This run uses the IHP SG13G2 PDK with a modified .lib file. The gates' delay, capacitance and power values were changed, so the results differ from those of the original IHP SG13G2. The other PDK files (.lef, .gds, wire RC) are unchanged.

### src/rtl/mem_arb_pkg.sv
// ============================================================================
// Module : mem_arb_pkg
// Brief  : Shared constants for the two-port memory arbiter.
// Rev    : 1.0 - initial release
// ============================================================================
`default_nettype none

package mem_arb_pkg;
    localparam int   DEPTH_DEFAULT = 4;
    localparam logic ID_IC         = 1'b0;
    localparam logic ID_DC         = 1'b1;
endpackage

`default_nettype wire

### src/rtl/arb_id_fifo.sv
// ============================================================================
// Module : arb_id_fifo
// Brief  : In-order FIFO of 1-bit requester IDs for outstanding reads.
// Rev    : 1.0 - initial release
// ============================================================================
`default_nettype none

module arb_id_fifo
    import mem_arb_pkg::*;
#(
    parameter int DEPTH = DEPTH_DEFAULT
) (
    input  logic                     i_clk,
    input  logic                     i_rst_n,
    input  logic                     i_push,
    input  logic                     i_push_id,
    input  logic                     i_pop,
    output logic                     o_head,
    output logic                     o_full,
    output logic                     o_empty,
    output logic [$clog2(DEPTH):0]   o_count
);
    localparam int PW = $clog2(DEPTH);
    localparam int CW = PW + 1;

    logic [DEPTH-1:0] r_mem;
    logic [PW-1:0]    r_wr_ptr;
    logic [PW-1:0]    r_rd_ptr;
    logic [PW:0]      r_count;
    logic             w_push;
    logic             w_pop;

    assign o_empty = (r_count == '0);
    assign o_full  = (r_count == CW'(DEPTH));
    assign o_count = r_count;
    assign o_head  = r_mem[r_rd_ptr];

    // A pop in the same cycle frees the head slot, so a push is legal even when full.
    assign w_pop  = i_pop & ~o_empty;
    assign w_push = i_push & (~o_full | w_pop);

    always_ff @(posedge i_clk) begin
        if (w_push) begin
            r_mem[r_wr_ptr] <= i_push_id;
        end
    end

    always_ff @(posedge i_clk or negedge i_rst_n) begin
        if (!i_rst_n) begin
            r_wr_ptr <= '0;
            r_rd_ptr <= '0;
            r_count  <= '0;
        end else begin
            if (w_push) begin
                r_wr_ptr <= r_wr_ptr + 1'b1;
            end
            if (w_pop) begin
                r_rd_ptr <= r_rd_ptr + 1'b1;
            end
            case ({w_push, w_pop})
                2'b10:   r_count <= r_count + 1'b1;
                2'b01:   r_count <= r_count - 1'b1;
                default: r_count <= r_count;
            endcase
        end
    end
endmodule

`default_nettype wire

### src/rtl/mem_arbiter.sv
// ============================================================================
// Module : mem_arbiter
// Brief  : Round-robin arbiter sharing one memory port between I$ and D$.
// Rev    : 1.0 - initial release
// ============================================================================
`default_nettype none

module mem_arbiter
    import mem_arb_pkg::*;
#(
    parameter int DEPTH = DEPTH_DEFAULT
) (
    input  logic        i_clk,
    input  logic        i_rst_n,
    input  logic        i_ic_ren,
    input  logic        i_ic_wen,
    input  logic [31:0] i_ic_addr,
    input  logic [31:0] i_ic_wdata,
    output logic        o_ic_ready,
    output logic        o_ic_valid,
    output logic [31:0] o_ic_rdata,
    input  logic        i_dc_ren,
    input  logic        i_dc_wen,
    input  logic [31:0] i_dc_addr,
    input  logic [31:0] i_dc_wdata,
    output logic        o_dc_ready,
    output logic        o_dc_valid,
    output logic [31:0] o_dc_rdata,
    input  logic        i_mem_ready,
    output logic [31:0] o_mem_addr,
    output logic        o_mem_ren,
    output logic        o_mem_wen,
    output logic [31:0] o_mem_wdata,
    input  logic [31:0] i_mem_rdata,
    input  logic        i_mem_valid,
    output logic        o_err
);
    logic                   w_ic_bad, w_dc_bad;
    logic                   w_ic_ok, w_dc_ok;
    logic                   w_pop, w_stray, w_can_read;
    logic                   w_gnt_vld, w_gnt_id, w_gnt_ren, w_accept;
    logic                   w_head, w_full, w_empty;
    logic [$clog2(DEPTH):0] w_count;
    logic                   r_last_id, r_hold, r_hold_id, r_err;

    assign w_ic_bad   = i_ic_ren & i_ic_wen;
    assign w_dc_bad   = i_dc_ren & i_dc_wen;
    assign w_pop      = i_rst_n & i_mem_valid & ~w_empty;
    assign w_stray    = i_mem_valid & (w_count == '0);
    assign w_can_read = ~w_full | w_pop;

    // A blocked reader is not eligible, so a writer can use the port while the FIFO is full.
    assign w_ic_ok = i_rst_n & ((i_ic_wen & ~i_ic_ren) | (i_ic_ren & ~i_ic_wen & w_can_read));
    assign w_dc_ok = i_rst_n & ((i_dc_wen & ~i_dc_ren) | (i_dc_ren & ~i_dc_wen & w_can_read));

    always_comb begin
        w_gnt_vld = w_ic_ok | w_dc_ok;
        w_gnt_id  = ID_IC;
        if (r_hold && ((r_hold_id == ID_DC) ? w_dc_ok : w_ic_ok)) begin
            w_gnt_id = r_hold_id;
        end else if (w_ic_ok && w_dc_ok) begin
            w_gnt_id = ~r_last_id;
        end else if (w_dc_ok) begin
            w_gnt_id = ID_DC;
        end
    end

    assign w_gnt_ren = (w_gnt_id == ID_DC) ? i_dc_ren : i_ic_ren;
    assign w_accept  = w_gnt_vld & i_mem_ready;

    always_comb begin
        o_mem_ren   = 1'b0;
        o_mem_wen   = 1'b0;
        o_mem_addr  = '0;
        o_mem_wdata = '0;
        if (w_gnt_vld) begin
            if (w_gnt_id == ID_DC) begin
                o_mem_ren   = i_dc_ren;
                o_mem_wen   = i_dc_wen;
                o_mem_addr  = i_dc_addr;
                o_mem_wdata = i_dc_wdata;
            end else begin
                o_mem_ren   = i_ic_ren;
                o_mem_wen   = i_ic_wen;
                o_mem_addr  = i_ic_addr;
                o_mem_wdata = i_ic_wdata;
            end
        end
    end

    assign o_ic_ready = w_accept & (w_gnt_id == ID_IC);
    assign o_dc_ready = w_accept & (w_gnt_id == ID_DC);
    assign o_ic_valid = w_pop & (w_head == ID_IC);
    assign o_dc_valid = w_pop & (w_head == ID_DC);
    assign o_ic_rdata = o_ic_valid ? i_mem_rdata : '0;
    assign o_dc_rdata = o_dc_valid ? i_mem_rdata : '0;
    assign o_err      = r_err;

    arb_id_fifo #(
        .DEPTH (DEPTH)
    ) u_id_fifo (
        .i_clk     (i_clk),
        .i_rst_n   (i_rst_n),
        .i_push    (w_accept & w_gnt_ren),
        .i_push_id (w_gnt_id),
        .i_pop     (w_pop),
        .o_head    (w_head),
        .o_full    (w_full),
        .o_empty   (w_empty),
        .o_count   (w_count)
    );

    always_ff @(posedge i_clk or negedge i_rst_n) begin
        if (!i_rst_n) begin
            r_last_id <= ID_IC;
            r_hold    <= 1'b0;
            r_hold_id <= ID_IC;
            r_err     <= 1'b0;
        end else begin
            if (w_accept) begin
                r_last_id <= w_gnt_id;
            end
            r_hold    <= w_gnt_vld & ~i_mem_ready;
            r_hold_id <= w_gnt_id;
            r_err     <= r_err | w_ic_bad | w_dc_bad | w_stray;
        end
    end
endmodule

`default_nettype wire

### config.mk
export PLATFORM = ihp-sg13g2
export DESIGN_NAME = mem_arbiter
export DESIGN_NICKNAME = d
export VERILOG_FILES = /design/src/rtl/mem_arb_pkg.sv /design/src/rtl/arb_id_fifo.sv /design/src/rtl/mem_arbiter.sv
export SDC_FILE = /design/constraint.sdc
export NUM_CORES = 1
export LEC_CHECK = 0
export ABC_AREA = 1
export BUFFER_PORTS_ARGS = -buffer_cell sg13g2_buf_2
export CAP_MARGIN = 5
export CORE_MARGIN = 22
export CORE_UTILIZATION = 41
export CTS_CLUSTER_DIAMETER = 100
export DETAILED_ROUTE_END_ITERATION = 8
export LIB_FILES = /design/modified/sg13g2_stdcell_typ_1p20V_25C.lib
export PLACE_DENSITY = 0.89
export RECOVER_POWER = 25
export SLEW_MARGIN = 40
export SYNTH_ARGS = -nofsm -noshare
export SYNTH_HDL_FRONTEND = slang
export SYNTH_SLANG_ARGS = --single-unit
### constraint.sdc
create_clock -name i_clk -period 1.6 [get_ports i_clk]
set_input_delay 0.32 -clock i_clk [delete_from_list [all_inputs] [get_ports i_clk]]
set_output_delay 0.32 -clock i_clk [all_outputs]
set_load 0.01 [all_outputs]
### ihp-sg13g2_excerpts/config.mk
# Some lines of ihp-sg13g2/config.mk
# A value set with ?= is a default, which the design's own settings replace.
export DONT_USE_CELLS += \
sg13g2_lgcp_1 \
sg13g2_sighold \
sg13g2_slgcp_1 \
sg13g2_dfrbp_2
export CORE_MARGIN ?= 17.5
export PLACE_DENSITY ?= 0.65
export MIN_ROUTING_LAYER    ?= Metal2
export MAX_ROUTING_LAYER    ?= Metal5
### ihp-sg13g2_excerpts/tech.lef
# Some lines of ihp-sg13g2/lef/sg13g2_tech.lef
LAYER Metal2
  TYPE ROUTING ;
  DIRECTION VERTICAL ;
  PITCH 0.48 ;
  WIDTH 0.20 ;
END Metal2
LAYER Metal3
  TYPE ROUTING ;
  DIRECTION HORIZONTAL ;
  PITCH 0.42 ;
  WIDTH 0.20 ;
END Metal3
LAYER Metal4
  TYPE ROUTING ;
  DIRECTION VERTICAL ;
  PITCH 0.48 ;
  WIDTH 0.20 ;
END Metal4
LAYER Metal5
  TYPE ROUTING ;
  DIRECTION HORIZONTAL ;
  PITCH 0.42 ;
  WIDTH 0.20 ;
END Metal5
# Some lines of ihp-sg13g2/lef/sg13g2_stdcell.lef
SITE CoreSite
  CLASS CORE ;
  SIZE 0.48 BY 3.78 ;
END CoreSite
### ihp-sg13g2_excerpts/setRC.tcl
# Some lines of ihp-sg13g2/setRC.tcl
# kohm/um and pF/um, for estimates until the routed wires are extracted.
set_layer_rc -layer Metal2 -resistance 2.53519E-03 -capacitance 1.69121E-04
set_layer_rc -layer Metal3 -resistance 1.54329E-03 -capacitance 1.82832E-04
set_layer_rc -layer Metal4 -resistance 6.31424E-04 -capacitance 1.66454E-04
set_layer_rc -layer Metal5 -resistance 6.84051E-04 -capacitance 8.57431E-05
set_wire_rc -signal -resistance 2.07259E-03 -capacitance 1.73072E-04
set_wire_rc -clock -resistance 2.48603E-03 -capacitance 1.44812E-04
### ihp-sg13g2_excerpts/modified/cells.lib
/* modified .lib: these are not the original PDK's values */
/* Excerpt of the modified library that the flow read. It holds, for a selection of cell families,
   the type with the most total area after synthesis of the first run. It also covers part of the
   worst setup path after layout of the first run. Some of that path's arcs have their delay table,
   with only the index points near the path's slews and loads. Where several tables fit an arc's
   edges, the slowest sets its delay; tables that set no delay on this path are left out. The other
   tables are samples, cut to their first index points. Everything else is left out. */
/* /design/modified/sg13g2_stdcell_typ_1p20V_25C.lib (modified) */
library (sg13g2_stdcell_typ_1p20V_25C) {
  delay_model : table_lookup;
  capacitive_load_unit (1,pf);
  leakage_power_unit : "1pW";
  time_unit : "1ns";
  voltage_unit : "1V";
  nom_voltage : 1.2;
  power_lut_template (POWER_7x7ds1) {
    variable_1 : input_transition_time;
    variable_2 : total_output_net_capacitance;
  }
  lu_table_template (TIMING_DELAY_7x7ds1) {
    variable_1 : input_net_transition;
    variable_2 : total_output_net_capacitance;
  }
  power_lut_template (passive_POWER_7x1ds1) {
    variable_1 : input_transition_time;
  }
  cell (sg13g2_a21oi_2) {
    area : 14.5152;
    cell_leakage_power : 167.131;
    pin (Y) {
      direction : "output";
      function : "!((A1*A2)+B1)";
      timing () {
        related_pin : "A1";
        timing_sense : negative_unate;
        timing_type : combinational;
        cell_rise (TIMING_DELAY_7x7ds1) {
          index_1 ("0.0186, 0.0966, 0.174");
          index_2 ("0.001, 0.0468");
          values ( \
            "0.0303093, 0.126749", \
            "0.0477815, 0.149734", \
            "0.0569701, 0.168995" \
          );
        }
      }
    }
    pin (A1) {
      direction : "input";
      capacitance : 0.00453417;
    }
    pin (A2) {
      direction : "input";
      capacitance : 0.00474262;
    }
    pin (B1) {
      direction : "input";
      capacitance : 0.00439929;
    }
  }
  cell (sg13g2_and2_1) {
    area : 9.072;
    cell_leakage_power : 79.8138;
    pin (X) {
      direction : "output";
      function : "(A*B)";
      timing () {
        related_pin : "A";
        timing_sense : positive_unate;
        timing_type : combinational;
        cell_rise (TIMING_DELAY_7x7ds1) {
          index_1 ("0.0186, 0.0966");
          index_2 ("0.001, 0.0234");
          values ( \
            "0.0497231, 0.101311", \
            "0.0738654, 0.126184" \
          );
        }
      }
    }
    pin (A) {
      direction : "input";
      capacitance : 0.00193235;
    }
    pin (B) {
      direction : "input";
      capacitance : 0.00192745;
    }
  }
  cell (sg13g2_buf_1) {
    area : 7.2576;
    pin (X) {
      direction : "output";
      function : "A";
      timing () {
        related_pin : "A";
        timing_sense : positive_unate;
        timing_type : combinational;
        cell_rise (TIMING_DELAY_7x7ds1) {
          index_1 ("0.0186, 0.0966");
          index_2 ("0.001, 0.0234, 0.039");
          values ( \
            "0.0516889, 0.119928, 0.165247", \
            "0.0862933, 0.155197, 0.20059" \
          );
        }
      }
    }
    pin (A) {
      direction : "input";
      capacitance : 0.00156174;
    }
  }
  cell (sg13g2_buf_16) {
    area : 45.36;
    cell_leakage_power : 595.718;
    pin (X) {
      direction : "output";
      function : "A";
    }
    pin (A) {
      direction : "input";
      capacitance : 0.0117644;
    }
  }
  cell (sg13g2_dfrbpq_1) {
    area : 48.9888;
    cell_leakage_power : 239.943;
    pin (Q) {
      direction : "output";
      function : "IQ";
      timing () {
        related_pin : "CLK";
        timing_sense : non_unate;
        timing_type : rising_edge;
        cell_rise (TIMING_DELAY_7x7ds1) {
          index_1 ("0.0186, 0.0966, 0.174");
          index_2 ("0.001, 0.0234");
          values ( \
            "0.131302, 0.186107", \
            "0.162862, 0.21815", \
            "0.184424, 0.23961" \
          );
        }
      }
    }
    pin (CLK) {
      direction : "input";
      capacitance : 0.00285277;
      internal_power () {
        rise_power (passive_POWER_7x1ds1) {
          index_1 ("0.0186, 0.0966");
          values ( \
            "0.00651761, 0.00628969" \
          );
        }
      }
    }
    pin (D) {
      direction : "input";
      capacitance : 0.00146221;
    }
    pin (RESET_B) {
      direction : "input";
      capacitance : 0.00523926;
    }
    ff (IQ,IQN) {
      clear : "RESET_B'";
      clocked_on : "CLK";
      next_state : "D";
    }
  }
  cell (sg13g2_inv_1) {
    area : 5.4432;
    cell_leakage_power : 45.9923;
    pin (Y) {
      direction : "output";
      function : "!(A)";
      timing () {
        related_pin : "A";
        timing_sense : negative_unate;
        timing_type : combinational;
        cell_rise (TIMING_DELAY_7x7ds1) {
          index_1 ("0.0186, 0.0966, 0.174");
          index_2 ("0.001, 0.0234, 0.039");
          values ( \
            "0.0154235, 0.0636727, 0.0961028", \
            "0.0298751, 0.0955342, 0.129256", \
            "0.0370945, 0.120773, 0.158428" \
          );
        }
      }
    }
    pin (A) {
      direction : "input";
      capacitance : 0.00223661;
    }
  }
  cell (sg13g2_nand2_2) {
    area : 10.8864;
    pin (Y) {
      direction : "output";
      function : "!(A*B)";
      timing () {
        related_pin : "A";
        timing_sense : negative_unate;
        timing_type : combinational;
        cell_rise (TIMING_DELAY_7x7ds1) {
          index_1 ("0.0186, 0.0966");
          index_2 ("0.001, 0.0468");
          values ( \
            "0.0130847, 0.0554836", \
            "0.024942, 0.0827853" \
          );
        }
      }
    }
    pin (A) {
      direction : "input";
      capacitance : 0.0044733;
    }
    pin (B) {
      direction : "input";
      capacitance : 0.0045705;
    }
  }
  cell (sg13g2_nand3_1) {
    area : 9.072;
    cell_leakage_power : 50.5672;
    pin (Y) {
      direction : "output";
      function : "!(A*B*C)";
      timing () {
        related_pin : "C";
        timing_sense : negative_unate;
        timing_type : combinational;
        cell_rise (TIMING_DELAY_7x7ds1) {
          index_1 ("0.0186, 0.0966, 0.174");
          index_2 ("0.001, 0.0234");
          values ( \
            "0.0200874, 0.0613722", \
            "0.0395223, 0.0893389", \
            "0.050739, 0.112127" \
          );
        }
      }
      internal_power () {
        related_pin : "C";
        rise_power (POWER_7x7ds1) {
          index_1 ("0.0186, 0.0966");
          index_2 ("0.001, 0.0234");
          values ( \
            "0.00207225, 0.00208275", \
            "0.00188518, 0.00198874" \
          );
        }
      }
    }
    pin (A) {
      direction : "input";
      capacitance : 0.00230382;
    }
    pin (B) {
      direction : "input";
      capacitance : 0.00240759;
    }
    pin (C) {
      direction : "input";
      capacitance : 0.00238334;
    }
  }
  cell (sg13g2_nor2b_1) {
    area : 9.072;
    cell_leakage_power : 96.3909;
    pin (Y) {
      direction : "output";
      function : "!(A+!B_N)";
      timing () {
        related_pin : "A";
        timing_sense : negative_unate;
        timing_type : combinational;
        cell_rise (TIMING_DELAY_7x7ds1) {
          index_1 ("0.0186, 0.0966");
          index_2 ("0.001, 0.0234");
          values ( \
            "0.0261383, 0.124385", \
            "0.043108, 0.150486" \
          );
        }
      }
    }
    pin (A) {
      direction : "input";
      capacitance : 0.00274807;
    }
    pin (B_N) {
      direction : "input";
      capacitance : 0.00212997;
    }
  }
  cell (sg13g2_o21ai_1) {
    area : 9.072;
    cell_leakage_power : 67.1192;
    pin (Y) {
      direction : "output";
      function : "!((A1+A2)*B1)";
      timing () {
        related_pin : "B1";
        timing_sense : negative_unate;
        timing_type : combinational;
        when : "(!A1 * A2)";
        cell_rise (TIMING_DELAY_7x7ds1) {
          index_1 ("0.0186, 0.0966");
          index_2 ("0.001, 0.0234, 0.039");
          values ( \
            "0.0222796, 0.0882835, 0.132728", \
            "0.0424932, 0.125168, 0.170579" \
          );
        }
      }
      internal_power () {
        related_pin : "B1";
        rise_power (POWER_7x7ds1) {
          index_1 ("0.0186, 0.0966");
          index_2 ("0.001, 0.0234");
          values ( \
            "0.00126008, 0.0016422", \
            "0.00114597, 0.00146658" \
          );
        }
      }
    }
    pin (A1) {
      direction : "input";
      capacitance : 0.00246123;
    }
    pin (A2) {
      direction : "input";
      capacitance : 0.00243864;
    }
    pin (B1) {
      direction : "input";
      capacitance : 0.00234303;
    }
  }
  cell (sg13g2_tiehi) {
    area : 7.2576;
    cell_leakage_power : 29.6137;
    pin (L_HI) {
      direction : "output";
      function : "1";
    }
  }
  cell (sg13g2_xnor2_1) {
    area : 14.5152;
    cell_leakage_power : 95.4358;
    pin (Y) {
      direction : "output";
      function : "!(A^B)";
      timing () {
        related_pin : "A";
        timing_sense : non_unate;
        timing_type : combinational;
        cell_rise (TIMING_DELAY_7x7ds1) {
          index_1 ("0.0186, 0.0966, 0.174");
          index_2 ("0.001, 0.0234, 0.039");
          values ( \
            "0.0489565, 0.167773, 0.248712", \
            "0.073744, 0.196725, 0.277991", \
            "0.0891425, 0.22173, 0.303699" \
          );
        }
      }
    }
    pin (A) {
      direction : "input";
      capacitance : 0.00399147;
    }
    pin (B) {
      direction : "input";
      capacitance : 0.0036127;
    }
  }
}
Results with the modified .lib:
Word-level counts from Yosys, hierarchy flattened

Cells that the tools add are included.

Bits of input ports: 168
Word-level logic and storage cells: 83
Flip-flop bits (word level): 15
Output and inout port bits: 135

$lt $le $gt $ge: 3
Bitwise gates (word level): 40
Multiplexer cells: 20
Equal/unequal tests: 3
Add/sub/neg operators: 4
Reduce and logical (&&, ||, !) cells: 5

Operator list:

| operator                                                    | number |
|---|---|
| 2-to-1 mux 32 bit                                           | 6 |
| AND 1 bit                                                   | 22 |
| 2-to-1 mux 1 bit                                            | 10 |
| inverter 1 bit                                              | 10 |
| bitwise OR 1 bit                                            | 8 |
| less-than comparator 2 x 3 -> 1 bit (second input constant) | 2 |
| one-hot mux 3 bit (2 select lines)                          | 1 |
| adder 2 x 1 -> 2 bit (second input constant)                | 2 |
| bitwise mux 4 bit                                           | 1 |
| adder 3 x 1 -> 3 bit (second input constant)                | 1 |
| == test 3 bit (second input constant)                       | 1 |
| logical AND 1 bit                                           | 3 |
| zero test 3 bit                                             | 1 |
| subtractor 3 x 1 -> 3 bit (second input constant)           | 1 |
| binary-select mux 1 bit (select 2 bit)                      | 1 |
| demux 1 bit (select 2 bit)                                  | 1 |
| == test 2 x 1 -> 1 bit (second input constant)              | 1 |
| == test 2 bit (second input constant)                       | 1 |
| >= comparator 2 x 1 -> 1 bit (second input constant)        | 1 |
| nonzero test 2 bit                                          | 1 |

Longest topological paths before layout

Gate-level depths: netlist of the first run.

Depth after elaboration: 15
Gate-level depth with buffers: 15

Hierarchy

Synthesis of the first run repeated with hierarchy kept, for this count alone.

Cells, all modules: 441
Area total of the unflattened synthesis: 4,245.7 um^2

Modules (own cells, without submodules):

| module      | cells an instance | times used | area each (um^2) |
|---|---|---|---|
| mem_arbiter | 369               | 1          | 3,193.3 |
| arb_id_fifo | 72                | 1          | 1,052.4 |

Least setup slack after synthesis of the first run

Ideal clock, no wire load.

Path kind: input to output
From: in i_mem_valid
To: out o_mem_addr[0]
Setup slack: 0.437 ns
Buffers on the path: 3
Required time: 1.280 ns
Cell stages on the path: 10
Arrival time: 0.843 ns
Cell sequence: nand2_1 nand3_1 nand2_1 nand2_2 nand3_1 nand2_2 buf_8 buf_16 buf_16 o21ai_1

Word-level cells in the longest chain between the ends: 11
Elaborated cells on any way between the ends: 18

RTL lines:

| element                                               | line                                 | source |
|---|---|---|
| from (decl)                                           | mem_arbiter.sv:35                    | `input logic i_mem_valid,` |
| AND 1 bit * (2 in series)                             | mem_arbiter.sv:48                    | `assign w_pop = i_rst_n & i_mem_valid & ~w_empty;` |
| bitwise OR 1 bit *                                    | mem_arbiter.sv:50                    | `assign w_can_read = ~w_full \| w_pop;` |
| AND 1 bit, on equally long branches                   | mem_arbiter.sv:54, mem_arbiter.sv:53 |  |
| bitwise OR 1 bit, on equally long branches            | mem_arbiter.sv:54, mem_arbiter.sv:53 |  |
| AND 1 bit, on equally long branches                   | mem_arbiter.sv:54, mem_arbiter.sv:53 |  |
| 2-to-1 mux 1 bit, or another cell as far along        | mem_arbiter.sv:63                    | `end else if (w_dc_ok) begin` |
| 2-to-1 mux 1 bit or logical AND 1 bit (tied branches) | mem_arbiter.sv:61, mem_arbiter.sv:59 |  |
| 2-to-1 mux 1 bit                                      | mem_arbiter.sv:59                    | `if (r_hold && ((r_hold_id == ID_DC) ? w_dc_ok : w_ic_ok)) begin` |
| 2-to-1 mux 32 bit                                     | mem_arbiter.sv:77                    | `if (w_gnt_id == ID_DC) begin` |
| 2-to-1 mux 32 bit *                                   | mem_arbiter.sv:76                    | `if (w_gnt_vld) begin` |
| to (decl)                                             | mem_arbiter.sv:30                    | `output logic [31:0] o_mem_addr,` |

Every way passes the cells marked *; elsewhere a longest branch is shown, timed or not.

Worst setup path after layout of the first run

From: in i_rst_n
To: out o_mem_wdata[11]

Word-level cells in the longest chain between the ends: 11
Elaborated cells on any way between the ends: 18

RTL lines:

| element                                               | line                                 | source |
|---|---|---|
| from (decl)                                           | mem_arbiter.sv:14                    | `input logic i_rst_n,` |
| AND 1 bit (2 in series)                               | mem_arbiter.sv:48                    |  |
| bitwise OR 1 bit                                      | mem_arbiter.sv:50                    |  |
| AND 1 bit, on equally long branches                   | mem_arbiter.sv:54, mem_arbiter.sv:53 |  |
| bitwise OR 1 bit, on equally long branches            | mem_arbiter.sv:54, mem_arbiter.sv:53 |  |
| AND 1 bit, on equally long branches                   | mem_arbiter.sv:54, mem_arbiter.sv:53 |  |
| 2-to-1 mux 1 bit, or another cell as far along        | mem_arbiter.sv:63                    |  |
| 2-to-1 mux 1 bit or logical AND 1 bit (tied branches) | mem_arbiter.sv:61, mem_arbiter.sv:59 |  |
| 2-to-1 mux 1 bit                                      | mem_arbiter.sv:59                    |  |
| 2-to-1 mux 32 bit                                     | mem_arbiter.sv:77                    |  |
| 2-to-1 mux 32 bit *                                   | mem_arbiter.sv:76                    |  |
| to (decl)                                             | mem_arbiter.sv:33                    | `output logic [31:0] o_mem_wdata,` |

Marked as above.

The excerpt's cells in the synthesized netlist of the first run

Cells by type:

| library cell     | number | area of all instances (um^2) |
|---|---|---|
| dfrbpq_1         | 15     | 734.8 |
| nand3_1          | 77     | 698.5 |
| o21ai_1          | 72     | 653.2 |
| inv_1            | 114    | 620.5 |
| buf_16           | 7      | 317.5 |
| nor2b_1          | 32     | 290.3 |
| nand2_2          | 4      | 43.5 |
| xnor2_1          | 3      | 43.5 |
| a21oi_2          | 2      | 29.0 |
| buf_1            | 3      | 21.8 |
| and2_1           | 2      | 18.1 |
| tiehi            | 1      | 7.3 |
| other types (11) | 99     | 843.7 |
| all cells        | 431    | 4,321.9 |

Worst setup path after layout of the first run, arc by arc

With extracted wires. A load is pins plus wire; the timer also models wire resistance, so a delay can differ from the table's value at that load.

Path kind: input to output
Arrival at the input port: 0.3200 ns

Arcs:

| library cell | arc     | transitions  | wire delay to the input (ns) | slew at the input (ns) | fanout | load (pF) | arc delay (ns) |
|---|---|---|---|---|---|---|---|
| buf_2        | A to X  | rise to rise | 0.0000                       | 0.0001                 | 7      | 0.0324    | 0.0986 |
| nand2_1      | A to Y  | rise to fall | 0.0004                       | 0.0776                 | 2      | 0.0057    | 0.0449 |
| nand3_1      | C to Y  | fall to rise | 0.0000                       | 0.0337                 | 2      | 0.0065    | 0.0344 |
| nand2_1      | A to Y  | rise to fall | 0.0000                       | 0.0304                 | 1      | 0.0050    | 0.0324 |
| nand2_2      | A to Y  | fall to rise | 0.0000                       | 0.0262                 | 4      | 0.0146    | 0.0272 |
| nand3_1      | A to Y  | rise to fall | 0.0001                       | 0.0264                 | 2      | 0.0117    | 0.0716 |
| nand2_2      | A to Y  | fall to rise | 0.0001                       | 0.0756                 | 6      | 0.0249    | 0.0492 |
| buf_2        | A to X  | rise to rise | 0.0007                       | 0.0436                 | 8      | 0.0317    | 0.1197 |
| buf_1        | A to X  | rise to rise | 0.0006                       | 0.0771                 | 8      | 0.0292    | 0.1630 |
| nand3_1      | A to Y  | rise to fall | 0.0002                       | 0.1298                 | 1      | 0.0034    | 0.0594 |
| o21ai_1      | B1 to Y | fall to rise | 0.0000                       | 0.0449                 | 1      | 0.0040    | 0.0387 |
| buf_2        | A to X  | rise to rise | 0.0000                       | 0.0721                 | 1      | 0.0162    | 0.1093 |

Arrival time: 1.1711 ns
Required time: 1.2800 ns
Setup slack: 0.1089 ns

Results with the modified .lib:
==> flow_summary.ini, run 1 <==
[clock_tree]
cts_setup_buffers = 0
h-tree-depth = 2
insertion_delay_ps = 180
clk_pin_slew_ps = 30
cts_hold_buf = 0
cts-root-buf = buf_4
clockBufferDepth = 2
cts_made_buffers = 5
cts_tree = built
cts_resized = 0
clkSinkCount = 15

[power_and_ir_drop]
p_total_uw = 1750
ir_worst_vdd_mv = 3.35
p_per_area_mw_per_mm2 = 252
leakage_uw = 0.122

[yosys]
synthesis.area_mm2 = 0.00432
ys_ff_latch = 15
syn_inst = 431
ys_seq_area_frac = 0.170
yosysTopAreaCell = dfrbpq_1
yosysUniqueCellTypes = 23
yosysWarningCount = 1
synth.avg_cell_area_um2 = 10.0
synth.top_cell.area_share = 0.170
synth_area_leaders = dfrbpq_1, nand3_1, o21ai_1

[setup_path]
crit_path_end_kind = primary output
path_class = in2out
crit_required_ps = 1280
crit_chain = buf_2 > nand2_1 > nand3_1 > nand2_1 > nand2_2 > nand3_1 > nand2_2 > buf_2 > buf_1 > nand3_1 > o21ai_1 > buf_2
cp_max_fo = 8
critPathLaunchType = input pin
slowest_stage = buf_1
cp.arrival_ps = 1170
critical_path.max_stage_delay_ps = 160
reg2reg_slack_ps = 420

[outcome]
status = completed

[die]
chipWidth_um = 147
ioPinCount = 303
start_util = 0.430
dieArea_mm2 = 0.0215
well_tap_count = 0
fp-row-count = 26
core-area_mm2 = 0.0100
die_y_um = 147

[final_layout]
num_antenna_cells = 0
drive_gt1_frac = 0.400
syn_to_final_growth_pct = 61.3
stdcell_count = 767
nets = 936

[sta]
drv_fanout = 0
final_max_slew_viol_count = 0
worstMarginPinSlew_ps = 229
max-slew-margin-rel = 0.909
fin_crit_ps = 1490
setup_violations = 0
finClkSkew_ps = 3.34
tns_ps = 0
fin_crit_sh = 0.932
rsz0062_at_grt = no
timing.hold.ws_ps = 230
hold_viol = 0
setup_ws_ps = 109
max_freq_mhz = 671

[hold_path]
hold_class = reg2reg

[route]
drtAntennaViolNets = 0
drt_wl_total_um = 19600
avgRoutedWirePerCell_um = 25.6
drt_iter0_markers = 260
via_per_inst = 5.03
drc = 0
first_pass_iters = 5
routed-via-count = 3859

[global_route]
grt_start_max_net_pins = 9
grtUsageTotal = 0.118
gr-total-overflow = 0
antenna_found_initial = 0
grt_pass1_vias = 3659
grt_pass1_wl_um = 27600

[place]
dp.cells = 761
finalWeightedCongestion = 0.679
pre_cts_ws_ps = 111
hpwlAfterDp_um = 18000
port_buffers = 302

[job]
maxCapViolations = 0
logic make-up after synthesis:
family,after synthesis,share of synthesized area
compound gates,77,0.164
xor+xnor,4,0.0134
buf+inv,144,0.277
flops,15,0.170
other cells,1,0.00168
simple gates,190,0.374
critical path: cells and delay by family:
kind,cells,cell delay [ps]
buffers and inverters,4,490
AOI/OAI and AO/OA,1,40
and+or+nand+nor,7,310
layout by cell type (no fill, tap or decap), types with 3 or more instances in the layout:
cell | netlist | final
nand2b_1 | 4 | 4
nand2_1 | 63 | 64
nor2b_1 | 32 | 32
a21oi_1 | 3 | 4
o21ai_1 | 72 | 72
buf_1 | 3 | 61
nor2_1 | 4 | 4
inv_1 | 114 | 114
xnor2_1 | 3 | 3
buf_4 | 0 | 6
dfrbpq_1 | 15 | 15
tiehi | 1 | 4
nand3_1 | 77 | 77
nand2_2 | 4 | 3
buf_2 | 15 | 295
synth_stat cells:
library cell and number:
nand4_1 2, o21ai_1 72, a21oi_2 2, dfrbpq_1 15, tiehi 1, nor3_1 1, nand2_1 63, nor2_2 1
inv_1 114, nor2b_1 32, xor2_1 1, a21oi_1 3, xnor2_1 3, buf_8 4, nand2b_1 4, and2_1 2
buf_16 7, nand2_2 4, nand3_1 77, buf_1 3, nor2_1 4, inv_2 1, buf_2 15
metal layers:
layer / up-vias / track usage / wire length, µm
Metal1: 1993 / - / -
Metal2: 1707 / 0.286 / 9380
Metal4: 2 / 0.00173 / 828
Metal3: 157 / 0.195 / 9420
Metal5: - / 0 / 7
per-stage QoR:
stage,cell area [µm²],utilization
finish,6970,0.694
global route,6970,0.694
CTS,7000,0.697
detailed placement,6910,0.688
global placement,6910,0.688
floorplan,4340,-
sequential cells by signal, indices dropped and copies added, names as in the netlist:
register and cells:
o_err 1, u_id_fifo.r_wr_ptr 2, u_id_fifo.o_count 3, u_id_fifo.r_rd_ptr 2
r_hold 1, r_hold_id 1, r_last_id 1, u_id_fifo.r_mem 4
layout make-up:
class                   instances  area, µm²
flip-flops and latches         15        735
inverters                     115        628
repair buffers                356       3120
tie cells                       4       29.0
fillers                       538       3080
clock buffers                   6       87.1
multi-input cells             271       2370
worst paths after layout:
| kind | depth (start not counted) | endpoint | from |
|---|---|---|---|
| worst max-delay path | 12 | o_mem_wdata[11] | i_rst_n |
| worst min-delay path | 2 | u_id_fifo.r_mem[0] | u_id_fifo.r_mem[0] |
| worst max register to register | 12 | u_id_fifo.r_mem[1] | u_id_fifo.o_count[0] |
| worst min register to register | 2 | u_id_fifo.r_mem[0] | u_id_fifo.r_mem[0] |
| max in group asynchronous | 2 | u_id_fifo.r_wr_ptr[1] | i_rst_n |
| min in group asynchronous | 1 | o_err | i_rst_n |
where the power goes:
group,total [µW],switching [µW],internal [µW]
sequential,471,66.2,405
clock,186,81.0,105
combinational,1100,645,452
total,1750,792,962
(Power assumes the default switching activity.)
==> inputs of run 2 (changes only) <==
--- a/config.mk
+++ b/config.mk
@@ -7,3 +7,2 @@
 export LEC_CHECK = 0
-export ABC_AREA = 1
 export BUFFER_PORTS_ARGS = -buffer_cell sg13g2_buf_2
==> constraint.sdc (replaced) <==
create_clock -name i_clk -period 1.6 [get_ports i_clk]
set_input_delay 0.48 -clock i_clk [delete_from_list [all_inputs] [get_ports i_clk]]
set_output_delay 0.48 -clock i_clk [all_outputs]
set_load 0.01 [all_outputs]
Results with the modified .lib:
==> flow_summary.ini, run 2 <==
[power_and_ir_drop]
p_seq_frac = 0.244
intPower_uw = 1130
ir_worst_vdd_mv = 4.53
pwr-share-clk = 0.106
p_comb_frac = 0.650
leakage_uw = 0.103
p_sw_frac = 0.413
p_per_area_mw_per_mm2 = 212
power.switching_uw = 795
p_total_uw = 1930

[final_layout]
num_antenna_cells = 0
largest_reg_flops = 4
ff_latch_area_um2 = 735
final_core_util = 0.868
multi_input_area_mm2 = 0.00313
drive_gt1_frac = 0.492
fill_cells = 299
syn_to_final_growth_pct = 109
nets = 972
top_register = u_id_fifo.r_mem
final_area_mm2 = 0.00910
final_cell_mix = buf_2, nand3_1, o21ai_1, buf_1, and2_1
layout_commonest_cell = buf_2

[sta]
fin_crit_sh = 1.18
setup_ws_ps = -292
hold_viol = 0
finClkSkew_ps = 5.30
drv_fanout = 0
fin_crit_ps = 1890
final_max_slew_viol_count = 0
worstMarginPinSlew_ps = 202
setup_violations = 134
max-slew-margin-rel = 0.920
rsz0062_at_grt = yes
max_freq_mhz = 529
timing.hold.ws_ps = 248

[clock_tree]
h-tree-depth = 2
cts_tree = built
cts-root-buf = buf_4
clockBufferDepth = 2
cts_made_buffers = 5
clk_pin_slew_ps = 40
clkSinkCount = 15
insertion_delay_ps = 190

[route]
route.metal4.wl_um = 3930
via_per_inst = 6.56
drtAntennaViolNets = 0
drt_wl_total_um = 28900
routed-via-count = 5269
wl_metal3_um = 12900
avgRoutedWirePerCell_um = 36.0
drc = 0
drt_iter0_markers = 660
first_pass_iters = 5
wl_metal2_um = 12000

[global_route]
gr-max-usage-layer = Metal2
grt_pass1_vias = 4403
metal2_usage = 0.360
grt_start_max_net_pins = 9
antenna_found_initial = 0
gr-total-overflow = 0
grtUsagemetal3 = 0.244
grtUsageTotal = 0.151
grt_pass1_wl_um = 35200
use_metal4 = 0.0132

[setup_path]
r2r_end = r_hold_id
critPathCapture = o_mem_wdata[23]
reg2reg_slack_ps = -30
cp.arrival_ps = 1410
critPathLaunchType = input pin
startpoint = i_ic_ren
crit_path_end_kind = primary output
cp_max_fo = 8
path_class = in2out
r2r_start = u_id_fifo.o_count[2]
crit_required_ps = 1120
ff2ff_path_depth = 17

[place]
hpwlAfterDp_um = 19800
port_buffers = 302
finalWeightedCongestion = 0.702
place_area_mm2 = 0.00758

[job]
maxCapViolations = 0

[yosys]
yosysTopAreaCell = nand3_1
ys_seq_area_frac = 0.169
synth.top_cell.area_share = 0.269
yosysUniqueCellTypes = 31
syn_inst = 392
yosysMostFrequentCell = nand3_1
synth.avg_cell_area_um2 = 11.1
synthesis.area_mm2 = 0.00435
synth_area_leaders = nand3_1, dfrbpq_1, and2_1
ys_ff_latch = 15
synth_ff_type = dfrbpq_1
yosysWarningCount = 1
synth_common_cells = nand3_1, and2_1, o21ai_1, buf_2, buf_1

[die]
ioPinCount = 303
core-area_mm2 = 0.0105
well_tap_count = 0
fp-row-count = 27
dieArea_mm2 = 0.0216
die_y_um = 147
chipWidth_um = 147
start_util = 0.415

[outcome]
violations = negative setup slack
status = finished, violations left

[hold_path]
hold_class = reg2reg
run 2: cell families after synthesis:
family / synth area share
AO/OA/AOI/OAI: 0.166
AND/OR/NAND/NOR: 0.498
multiplexers: 0.0384
XOR/XNOR: 0.0134
other: 0.00167
flip-flops: 0.169
buffers and inverters: 0.113
run 2: routing by layer:
layer / up-vias / share of wire
Metal5: - / 0.0053
Metal2: 2455 / 0.41
Metal1: 2217 / -
Metal3: 579 / 0.44
Metal4: 18 / 0.14
run 2: layout make-up:
| type | instances | area share |
|---|---|---|
| multi-input combinational | 325 | 0.344 |
| clock buffer | 6 | 0.00958 |
| inverter | 5 | 0.00299 |
| sequential | 15 | 0.0808 |
| tie | 4 | 0.00319 |
| timing repair buffer | 448 | 0.560 |
run 2: timing repair:
item / 4_1_cts / 5_1_grt
setup endpoints to repair: 85 / 133
hold buffers: 0 / 0
pin swaps: 20 / 21
gates resized for setup: 67 / 65
setup buffers: 22 / 9
run 2: power groups by stage:
stage | clock, µW | combinational [µW] | sequential [µW]
final | 205 | 1250 | 469
after global routing | 223 | 1310 | 478
after floorplan | 0 | 511 | 438
after global placement | 0 | 876 | 459
after CTS | 200 | 1040 | 464
after detailed placement | 0 | 917 | 468
run 2: stage by stage:
step                setup TNS, ps  instances  setup WS [ps]
finish                     -21960        803           -292
global route               -25000        803           -328
CTS                         -4960        797           -111
global placement            -7000        769           -134
detailed placement          -9250        769           -168
floorplan                       0        395           91.6
run 2: how the worst min path moves through the flow:
stage          slack (ps)             startpoint                    end  depth (start not counted)
3_3_place_gp          230                  o_err                  o_err                          2
3_5_place_dp          230                  o_err                  o_err                          2
4_1_cts               250                  o_err                  o_err                          2
2_1_floorplan         220  u_id_fifo.r_rd_ptr[1]  u_id_fifo.r_rd_ptr[1]                          1
6_report              250                  o_err                  o_err                          2
5_1_grt               260                  o_err                  o_err                          2
run 2: critical path, stage by stage:
cell and delay [ps]:
buf_2 70, nand2b_1 60, a21o_1 110, a21o_1 90, and2_2 80, buf_2 110, buf_16 100, buf_8 80
o21ai_1 100, buf_2 130
